==> src/rtl/uart_rx_fifo.sv <==
// First-word-fall-through byte FIFO between the UART receiver and the RAM loader.
// Define UART_RX_FIFO_OVF_EN to build the sticky overflow flag (ovf_o / ovf_clr_i).
module uart_rx_fifo #(
  parameter int DATA_W = 8,
  parameter int DEPTH  = 16
) (
  input  logic                       clk_i,
  input  logic                       rst_i,
  input  logic [DATA_W-1:0]          in_data_i,
  input  logic                       in_vld_i,
  output logic                       in_rdy_o,
  output logic [DATA_W-1:0]          out_data_o,
  output logic                       out_vld_o,
  input  logic                       out_rdy_i,
  input  logic                       ovf_clr_i,
  output logic [$clog2(DEPTH):0]     level_o,
  output logic                       ovf_o
);

  localparam int AW = $clog2(DEPTH);
  localparam int PW = AW + 1;

  logic [DATA_W-1:0] mem [DEPTH];

  logic [PW-1:0] wrPtr_q, wrPtr_d;
  logic [PW-1:0] rdPtr_q, rdPtr_d;

  logic [AW-1:0] wrIdx;
  logic [AW-1:0] rdIdx;
  logic          empty;
  logic          full;
  logic          wrEn;
  logic          rdEn;

  assign wrIdx = wrPtr_q[AW-1:0];
  assign rdIdx = rdPtr_q[AW-1:0];

  // The extra wrap bit tells full from empty when the index bits coincide.
  assign empty = (wrPtr_q == rdPtr_q);
  assign full  = (wrIdx == rdIdx) && (wrPtr_q[AW] != rdPtr_q[AW]);

  assign in_rdy_o  = !full && !rst_i;
  assign out_vld_o = !empty;
  assign wrEn      = in_vld_i && in_rdy_o;
  assign rdEn      = out_vld_o && out_rdy_i;

  assign out_data_o = empty ? '0 : mem[rdIdx];
  assign level_o    = wrPtr_q - rdPtr_q;

  always_comb begin
    wrPtr_d = wrPtr_q;
    rdPtr_d = rdPtr_q;
    if (wrEn) wrPtr_d = wrPtr_q + PW'(1);
    if (rdEn) rdPtr_d = rdPtr_q + PW'(1);
  end

  always_ff @(posedge clk_i) begin
    if (rst_i) begin
      wrPtr_q <= '0;
      rdPtr_q <= '0;
    end else begin
      wrPtr_q <= wrPtr_d;
      rdPtr_q <= rdPtr_d;
    end
  end

  // Storage is not reset; wrEn is already blocked while rst_i is high.
  always_ff @(posedge clk_i) begin
    if (wrEn) mem[wrIdx] <= in_data_i;
  end

`ifdef UART_RX_FIFO_OVF_EN
  logic ovf_q, ovf_d;
  logic ovfEvent;

  assign ovfEvent = in_vld_i && !in_rdy_o && !rst_i;

  // Set has priority over clear so a byte lost during a clear is never hidden.
  always_comb begin
    ovf_d = ovf_q;
    if (ovf_clr_i) ovf_d = 1'b0;
    if (ovfEvent)  ovf_d = 1'b1;
  end

  always_ff @(posedge clk_i) begin
    if (rst_i) ovf_q <= 1'b0;
    else       ovf_q <= ovf_d;
  end

  assign ovf_o = ovf_q;
`else
  logic unusedOvfClr;
  assign unusedOvfClr = ovf_clr_i;
  assign ovf_o        = 1'b0;
`endif

endmodule
==> config.mk <==
export PLATFORM = asap7
export DESIGN_NAME = uart_rx_fifo
export DESIGN_NICKNAME = d
export VERILOG_FILES = /design/src/rtl/uart_rx_fifo.sv
export SDC_FILE = /design/constraint.sdc
export NUM_CORES = 1
export LEC_CHECK = 0
export BUFFER_PORTS_ARGS = -buffer_cell BUFx4_ASAP7_75t_R
export CORE_MARGIN = 0.75
export CORE_UTILIZATION = 60
export CORNER = WC
export CTS_CLUSTER_DIAMETER = 30
export DETAILED_ROUTE_END_ITERATION = 12
export PLACE_DENSITY = 0.8
export SLEW_MARGIN = 10
export SYNTH_ARGS = -nofsm -noshare
export SYNTH_HDL_FRONTEND = slang
export SYNTH_SLANG_ARGS = --single-unit
==> constraint.sdc <==
# times in ps, capacitances in fF
create_clock -name clk_i -period 498 [get_ports clk_i]
set_input_delay 74.7 -clock clk_i [delete_from_list [all_inputs] [get_ports clk_i]]
set_output_delay 74.7 -clock clk_i [all_outputs]
set_load 1 [all_outputs]
### Yosys cells after proc, flatten, opt, wreduce, memory -nomap -nowiden

Memories as Yosys holds them, arrays and structs flattened. A register that Yosys moved wholly into a read port is not among the register bits.
Cells that the tools add are included.

| word-level totals | value |
|---|---|
| flip-flop bits (word level) | 10 |
| bits in writable memories | 128 |
| input port bits | 13 |
| logic and storage cells | 21 |
| memories | 1 |

| operators by class | value |
|---|---|
| $add $sub $neg | 3 |
| equal/unequal tests | 3 |
| multiplexer cells | 5 |
| reduce and logical (&&, ||, !) cells | 7 |

Memory list:

| name | words | width | read ports | clocked after Yosys merged registers in | wr ports | line | RTL |
|---|---|---|---|---|---|---|---|
| mem | 16 | 8 | 1 | 1 | 1 | 23 | `logic [DATA_W-1:0] mem [DEPTH];` |

Operators by type and width:

| operator | count |
|---|---|
| adder 5 x 1 -> 5 bit, second input constant | 2 |
| 2-to-1 mux 4 bit | 2 |
| 2-to-1 mux 8 bit | 1 |
| == test 5 bit | 1 |
| subtractor 5 bit | 1 |
| == test 4 bit | 1 |
| logical AND 1 bit | 4 |
| logical NOT 1 bit | 3 |
| 2-to-1 mux 1 bit | 2 |
| inequality test 1 bit | 1 |

### Logic depth before layout (Yosys ltp)

Gate-level depths: netlist (run 1).

| logic depth | value |
|---|---|
| depth in word-level cells | 7 |
| mapped depth | 11 |

### Worst setup path after synthesis (run 1)

OpenSTA, ideal clock, no wires.

| timing | value |
|---|---|
| path kind | register to register |
| start point | register wrPtr_q[1] |
| end point | memory mem[3][0] |
| arrival | 443.6 ps |
| slack | 26.2 ps |
| cell stages (with the launch flop) | 10 |
| path buffers | 4 |
| cells stage by stage | DFFHQNx1 -> BUFx3 -> XOR2x2 -> OR5x1 -> BUFx6f -> BUFx12f -> AND3x2 -> BUFx6f -> NAND2x2 -> AO21x2 |

| between the ends | value |
|---|---|
| longest elaborated chain between the ends | 7 |

RTL lines:

| item | line | RTL |
|---|---|---|
| start, declared | 25 | `logic [PW-1:0] wrPtr_q, wrPtr_d;` |
| start signal, assigned | 62 | `wrPtr_q <= wrPtr_d;` |
| == test 4 bit | 40 | `assign full = (wrIdx == rdIdx) && (wrPtr_q[AW] != rdPtr_q[AW]);` |
| logical AND 1 bit | 40 |  |
| logical NOT 1 bit | 42 | `assign in_rdy_o = !full && !rst_i;` |
| logical AND 1 bit | 42 |  |
| logical AND 1 bit | 44 | `assign wrEn = in_vld_i && in_rdy_o;` |
| 2-to-1 mux 1 bit | 69 | `if (wrEn) mem[wrIdx] <= in_data_i;` |
| 2-to-1 mux 1 bit (not written as such) | 69 |  |
| end, declared | 23 |  |

Several ways; a longest one is shown, not always the timed one.

==> results.txt, run 1 <==
FFs w/ async S/R, synth - 0%
Final Hold Fails - 0
H-Tree Depth - 4
Worst setup margin - -110 ps
Slew @ Worst Pin - 116 ps
CTS root buffer - BUFx4
WP data required - 423 ps
Reg2reg start - wrPtr_q[0]
Cell Area, Synth - 102 µm²
R2R depth - 10
Reg clk slew, reported paths - 23 ps
Main flop type after synthesis - DFFHQNx1
M3 usage - 23.9%
Worst hold slack - 9.04 ps
Net count after synthesis - 814
Ant. Diodes - 0
Die W - 14.5 µm
Design Area, Final - 114 µm²
Multi-input logic area - 50.5 µm²
Max-Slew Margin vs Limit - 63.8%
CTS sink cnt - 142
Outcome - finished, violations left
Core area - 169 µm²
VDD IR max - 1.99 mV
Setup Viol. Count Final - 13
FP Rows - 48
Tmin final - 608 ps
Setup TNS - -1102 ps
Total GRT Usage - 11.7%
Max Clk Rate - 1640 MHz
WHS Endpoint - wrPtr_q[3]
Worst Setup End Kind - output pin
Most Crowded Layer GR - M2
Vias in the first global route - 6418
Reg2Reg Setup Slack - 10 ps
Comb pwr share - 19.9%
Tcrit/Tclk final - 122%
DR vias/cell - 7.36
Clock share of power - 37.2%
Synthesis-to-layout area growth - 12.2%
Unrepaired setup endpoints after global routing - true
Worst Path Max Fanout - 15
Die H - 14.5 µm
Placed Area - 104 µm²
Starting DRT DRC Count - 225
Leak - 1.58 µW
Top-Level Pins - 29
GR Overflow Total - 0
Synth top area share - 40.7%
Max Cap Violations - 0
Crit path DAT - 533 ps
Initial DRT Pass Iterations - 4
Global-route wire length before repair - 3.11 mm
PortBufs - 26
Avg Cell Area, Syn - 0.127 µm²
GR Util M4 - 2.66%
Count leader, synth - DFFHQNx1
Post-route ant nets - 0
PwrDens - 6610 nW/µm²
Drt drc - 0
Worst skew pair latency - 124 ps
Final #Nets - 857
Critical path launch point type - register
Reg area - 41.5 µm²
Critical path type - reg -> out
Reg-to-Reg End - mem[8][6]
Post-Syn Instances - 799
P_int - 570 µW
Final WL - 1.99 mm
Net Sw Frac - 24.3%
Synth area leader - DFFHQNx1
DP HPWL - 1.32 mm
Largest net degree at the start of global routing - 37
TritonCTS buffer count - 17
Layout cell share with drive strength beyond 1 - 32.2%
Post-synth cell types - 36
CTS tree - built
Number of synthesized register bits - 142
Psw - 183 µW
Vias - 6997
Die area - 211 µm²
Hold crit path type - in -> reg
M2 Usage GRT - 26.6%
# fillers - 823
Detailed-route wire length per cell - 2.09 µm
Synth cell count leaders - 142 x DFFHQNx1, 114 x AO21x1, 100 x NOR2x1
Final Max Tran Viols - 0
Failing checks - setup timing
Hold Crit Depth - 3
Starting Density - 60.4%
Sequential element share of the synthesized area - 40.7%
Yosys synthesis warning count - 1
Synth top area cells - DFFHQNx1 41%, AO21x1 9.8%, NOR2x1 8.6%, OA211x2 6.3%, NAND2x1 5.8%
Seq pwr share - 42.9%
Gpl congestion - 0.660
Setup Skew - 7.40 ps
HP Start - rst_i
Clock Path Buffers - 2
-- final cells by class --
type,count,area share [%]
clock buffer,27,4.72
clock inverter,5,0.345
inverter,71,2.77
multi-input combinational,513,44.2
sequential,142,36.3
tap,96,2.45
tie,1,0.0383
timing repair buffer,96,9.21
-- worst max path at each step --
stage,start,to,slack (ps),cells past startpoint
after global placement,register,out_data_o[5],7,7
after CTS,register,out_data_o[5],-111,8
after detailed placement,register,out_data_o[1],3,6
after global routing,register,out_data_o[5],-127,7
final,register,out_data_o[5],-110,8
after floorplan,wrPtr_q[1],mem[3][0],26,9
-- critical path, stage by stage, from the launching register on --
cell	delay, ps
DFFHQNx3	98
BUFx6f	40
BUFx12f	36
NAND2x1	14
OA211x2	55
OA21x2	40
OR4x1	54
AND3x1	29
BUFx4	40
-- metal layers --
layer / wire length [µm] / part of all wire [%]
M7: 0 / 0
M6: 0 / 0
M5: 45 / 2.3
M4: 222 / 11
M3: 991 / 50
M2: 730 / 37
-- power by group through the flow --
stage          Clock [µW]  Combinational, µW  Sequential [µW]
2_1_floorplan           0                108              330
6_report              281                150              324
3_3_place_gp            0                131              332
5_1_grt               291                157              325
3_5_place_dp            0                134              333
4_1_cts               282                147              324
-- through the flow --
step           worst slack [ps]  cells  total power, µW  utilization, %
6_report                   -110    951              755            67.7
5_1_grt                    -127    951              773            67.7
4_1_cts                    -111    942              753            66.8
3_5_place_dp               3.02    890              466            61.7
3_3_place_gp               6.97    890              463            61.7
2_1_floorplan              26.2    799              438               -
-- kinds of logic after synthesis --
group	count (synthesis)	share of synthesized area, %
AOI/OAI and AO/OA	216	21.0
xor gates and xnor gates	17	2.71
adders and majority gates	4	0.659
buffers and inverters	144	10.3
DFF	142	40.7
other	1	0.0429
and+or+nand+nor	275	24.7
-- layout by cell type, fill, tap and decap left out, drive strengths merged, types with 6 or more instances in the layout --
cell type  count
NAND2         69
OAI21          6
OR2            6
OA21          21
OR4           19
AO21         130
AND4          21
INV           76
AND2          18
AND3          34
NOR2         100
XNOR2         13
OA211         55
DFFHQN       142
BUF          123
-- flip-flops by register name, summed over array words and instances, names as in the netlist, named ones only --
signal	flops
rdPtr_q	5
mem	128
wrPtr_q	5
-- repair_timing --
item                       CTS  global route
gates resized for setup     36            21
pin swaps                    9             7
hold endpoints to repair     3             0
cloned                       2             1
setup endpoints to repair   14           132
hold buffers                 1             0
setup buffers               17            10
No activity file was read; power rests on OpenSTA's default activity.
==> run 2, diff against run 1 <==
Settings changed: ABC_AREA set to 1, PLACE_DENSITY 0.8 to 0.79.
==> run 2 against run 1 <==
- the flow still finishes with violations (setup timing)
- combinational power up 44%
- first-iteration DRC count grew 14%
- power increased by 11%
- sequential share of layout area is 6.8 points lower
- die area increased by 22%
==> results.txt, run 2 <==
GR Overflow Total - 0 (unchanged)
PwrDens - 5950 nW/µm² (was 6610 nW/µm²)
Outcome - finished, violations left (unchanged)
Design Area, Final - 141 µm² (was 114 µm²)
Top sig layer - M5 (unchanged)
Max Clk Rate - 1740 MHz (was 1640 MHz)
Non-Filler Instances - 1187 (was 951)
DR WL M4 - 258 µm (was 222 µm)
Gpl congestion - 0.558 (was 0.660)
FFs w/ async S/R, synth - 0% (unchanged)
WP data required - 423 ps (about the same)
Number of synthesized register bits - 142 (unchanged)
Worst Setup End Kind - output pin (unchanged)
Post-Place Cells - 1122 (was 890)
Max FFs per register - 128 (unchanged)
Reg2reg start - rdPtr_q[2] (was wrPtr_q[0])
Clock Path Buffers - 2 (unchanged)
Ant. Diodes - 0 (unchanged)
Post-Syn Instances - 1025 (was 799)
Critical path type - reg -> out (unchanged)
Crit path max-delay family - compound AO/OA/AOI/OAI gates (was buffers and inverters)
Commonest non-fill, non-tap cell in the layout - AO21x1 (was DFFHQNx1)
Synth area leader - DFFHQNx1 (unchanged)
FP Rows - 53 (was 48)
Total GRT Usage - 12.1% (was 11.7%)
H-Tree Depth - 4 (unchanged)
Global-route wire length before repair - 4.00 mm (was 3.11 mm)
Main flop type after synthesis - DFFHQNx1 (unchanged)
Vias in the first global route - 7947 (was 6418)
PortBufs - 26 (unchanged)
CTS tree - built (unchanged)
Tmin final - 576 ps (was 608 ps)
Post-route ant nets - 0 (unchanged)
Final WL - 2.58 mm (was 1.99 mm)
Biggest register - mem (unchanged)
Initial DRT Pass Iterations - 4 (unchanged)
TritonCTS buffer count - 17 (unchanged)
Placed Area - 129 µm² (was 104 µm²)
Vias - 8763 (was 6997)
Post-synth cell types - 28 (was 36)
CTS root buffer - BUFx4 (unchanged)
R2R depth - 13 (was 10)
CTS sink cnt - 142 (unchanged)
Sequential element share of the synthesized area - 32.5% (was 40.7%)
Starting Density - 61.3% (was 60.4%)
Max Cap Violations - 0 (unchanged)
VDD IR max - 2.82 mV (was 1.99 mV)
Starting DRT DRC Count - 256 (was 225)
Leak - 1.68 µW (was 1.58 µW)
Biggest regs - mem x128, rdPtr_q x5, wrPtr_q x5 (unchanged)
Setup Skew - 7.54 ps (was 7.40 ps)
DR vias/cell - 7.38 (was 7.36)
WL M3 - 1.34 mm (was 991 µm)
Drt drc - 0 (unchanged)
Worst Path Max Fanout - 44 (was 15)
Worst skew pair latency - 124 ps (about the same)
Net count after synthesis - 1040 (was 814)
Die H - 16.1 µm (was 14.5 µm)
Detailed-route wire length per cell - 2.17 µm (was 2.09 µm)
CP cell instances - BUFx16f > AO21x1 > AO21x1 > AOI21x1 > OAI21x1 > AOI21x1 > BUFx4 (was BUFx6f > BUFx12f > NAND2x1 > OA211x2 > OA21x2 > OR4x1 > AND3x1 > BUFx4)
Synth top area cells - DFFHQNx1 32%, NAND3x1 12%, AO21x1 11%, OAI21x1 11%, NAND2x1 9.3% (was DFFHQNx1 41%, AO21x1 9.8%, NOR2x1 8.6%, OA211x2 6.3%, NAND2x1 5.8%)
HP Start - rst_i (unchanged)
Cell Area, Synth - 127 µm² (was 102 µm²)
Slowest stage delay, CP - 119 ps (was 98 ps)
WHS Endpoint - wrPtr_q[2] (was wrPtr_q[3])
Synthesis-to-layout area growth - 10.4% (was 12.2%)
Worst setup margin - -78.1 ps (was -110 ps)
Yosys synthesis warning count - 1 (unchanged)
Max-Slew Margin vs Limit - 50.9% (was 63.8%)
Reg clk slew, reported paths - 23 ps (about the same)
Synth top area share - 32.5% (was 40.7%)
Largest net degree at the start of global routing - 45 (was 37)
Die W - 16.1 µm (was 14.5 µm)
Crit path DAT - 501 ps (was 533 ps)
Unrepaired setup endpoints after global routing - true (unchanged)
Final Max Tran Viols - 0 (unchanged)
Top-Level Pins - 29 (unchanged)
Worst Path Buf+Inv - 2 (was 3)
Critical path launch point type - register (unchanged)
Reg-to-Reg End - mem[2][5] (was mem[8][6])
Avg Cell Area, Syn - 0.124 µm² (was 0.127 µm²)
Final Hold Fails - 0 (unchanged)
M2 Wirelength - 929 µm (was 730 µm)
Hold Crit Depth - 3 (unchanged)
Count leader, synth - AO21x1 (was DFFHQNx1)
Final #Nets - 1083 (was 857)
Layout cell share with drive strength beyond 1 - 16.3% (was 32.2%)
Core area - 208 µm² (was 169 µm²)
Die area - 258 µm² (was 211 µm²)
Reg2Reg Setup Slack - -8 ps (was 10 ps)
Tcrit/Tclk final - 116% (was 122%)
CP max stage cell - DFFHQNx2 (was DFFHQNx3)
Failing checks - setup timing (unchanged)
Setup Viol. Count Final - 35 (was 13)
Most frequent cells in the layout - 162 x AO21x1, 140 x DFFHQNx1, 136 x INVx1, 134 x NAND2x1, 119 x OAI21x1 (was 140 x DFFHQNx1, 114 x AO21x1, 99 x NOR2x1, 67 x INVx1, 66 x NAND2x1)
Hold crit path type - in -> reg (unchanged)
Synth cell count leaders - 162 x AO21x1, 142 x DFFHQNx1, 141 x INVx1 (was 142 x DFFHQNx1, 114 x AO21x1, 100 x NOR2x1)
Slew @ Worst Pin - 157 ps (was 116 ps)
DP HPWL - 1.69 mm (was 1.32 mm)
==> run 2: worst reg2reg max path: cells and delay by family, from the launching register on <==
kind / cells / stage delay, ps
buffers and inverters: 6 / 218
and+or+nand+nor: 5 / 100
DFF: 1 / 86
xor gates and xnor gates: 1 / 48
AOI/OAI and AO/OA: 1 / 29
==> run 2: per-layer routing <==
layer  track usage, %  vias up
M1                  -     3409
M2               27.3     4760
M3               25.7      528
M4               2.30       66
M5               3.10        0
M6                  0        0
M7                  0        -
==> run 2: what timing repair did <==
item                                   CTS  global route
cloned                                   1             5
pin swaps                               13            25
resized for setup                       44            49
hold buffers                             1             0
setup buffers                           15            14
endpoints found under the hold margin    2             0
setup endpoints to repair               14           114
==> run 2: worst max-delay path by stage <==
stage / cells past startpoint / start / slack (ps) / end
3_5_place_dp: 8 / wrPtr_q[2] / 18 / out_data_o[5]
3_3_place_gp: 8 / wrPtr_q[2] / 22 / out_data_o[5]
6_report: 7 / register / -78 / out_data_o[5]
4_1_cts: 8 / register / -74 / out_data_o[3]
2_1_floorplan: 10 / wrPtr_q[1] / 41 / mem[11][4]
5_1_grt: 7 / register / -96 / out_data_o[5]
==> run 2: cell families (layout without fill, tap and decap cells) <==
logic type / Yosys count / count (layout) / share of synthesized area (%)
flip-flops: 142 / 142 / 32.5
AND/OR/NAND/NOR: 306 / 307 / 26.8
buffers and inverters: 228 / 283 / 11.9
XOR/XNOR: 13 / 13 / 1.67
adder cells (fa/ha/maj): 3 / 3 / 0.423
AO/OA/AOI/OAI: 332 / 332 / 26.7
other: 1 / 1 / 0.0343
==> run 2: power breakdown <==
| group | internal, µW | switching, µW |
|---|---|---|
| clock network | 190 | 111 |
| logic | 96.8 | 118 |
| registers | 306 | 13.7 |
| total | 593 | 243 |
==> run 2: layout make-up <==
| type | count | area, µm² |
|---|---|---|
| multi-input cells | 655 | 71.3 |
| fillers | 986 | 67.1 |
| flip-flops and latches | 142 | 41.4 |
| repair buffers | 109 | 12.3 |
| inverters | 142 | 6.34 |
| clock buffers | 24 | 5.50 |
| well taps | 106 | 3.09 |
| clock inverters | 8 | 0.685 |
| tie cells | 1 | 0.0437 |
==> run 2: metrics by stage <==
step	hold slack, ps	util [%]	worst slack [ps]	TNS, ps	total power, µW
2_1_floorplan	90.7	-	40.6	0	496
3_3_place_gp	92.6	61.9	22.2	0	519
3_5_place_dp	93.2	61.9	18.0	0	522
4_1_cts	4.36	66.2	-73.9	-792	830
5_1_grt	1.45	67.7	-96.3	-1470	859
6_report	6.78	67.7	-78.1	-897	838
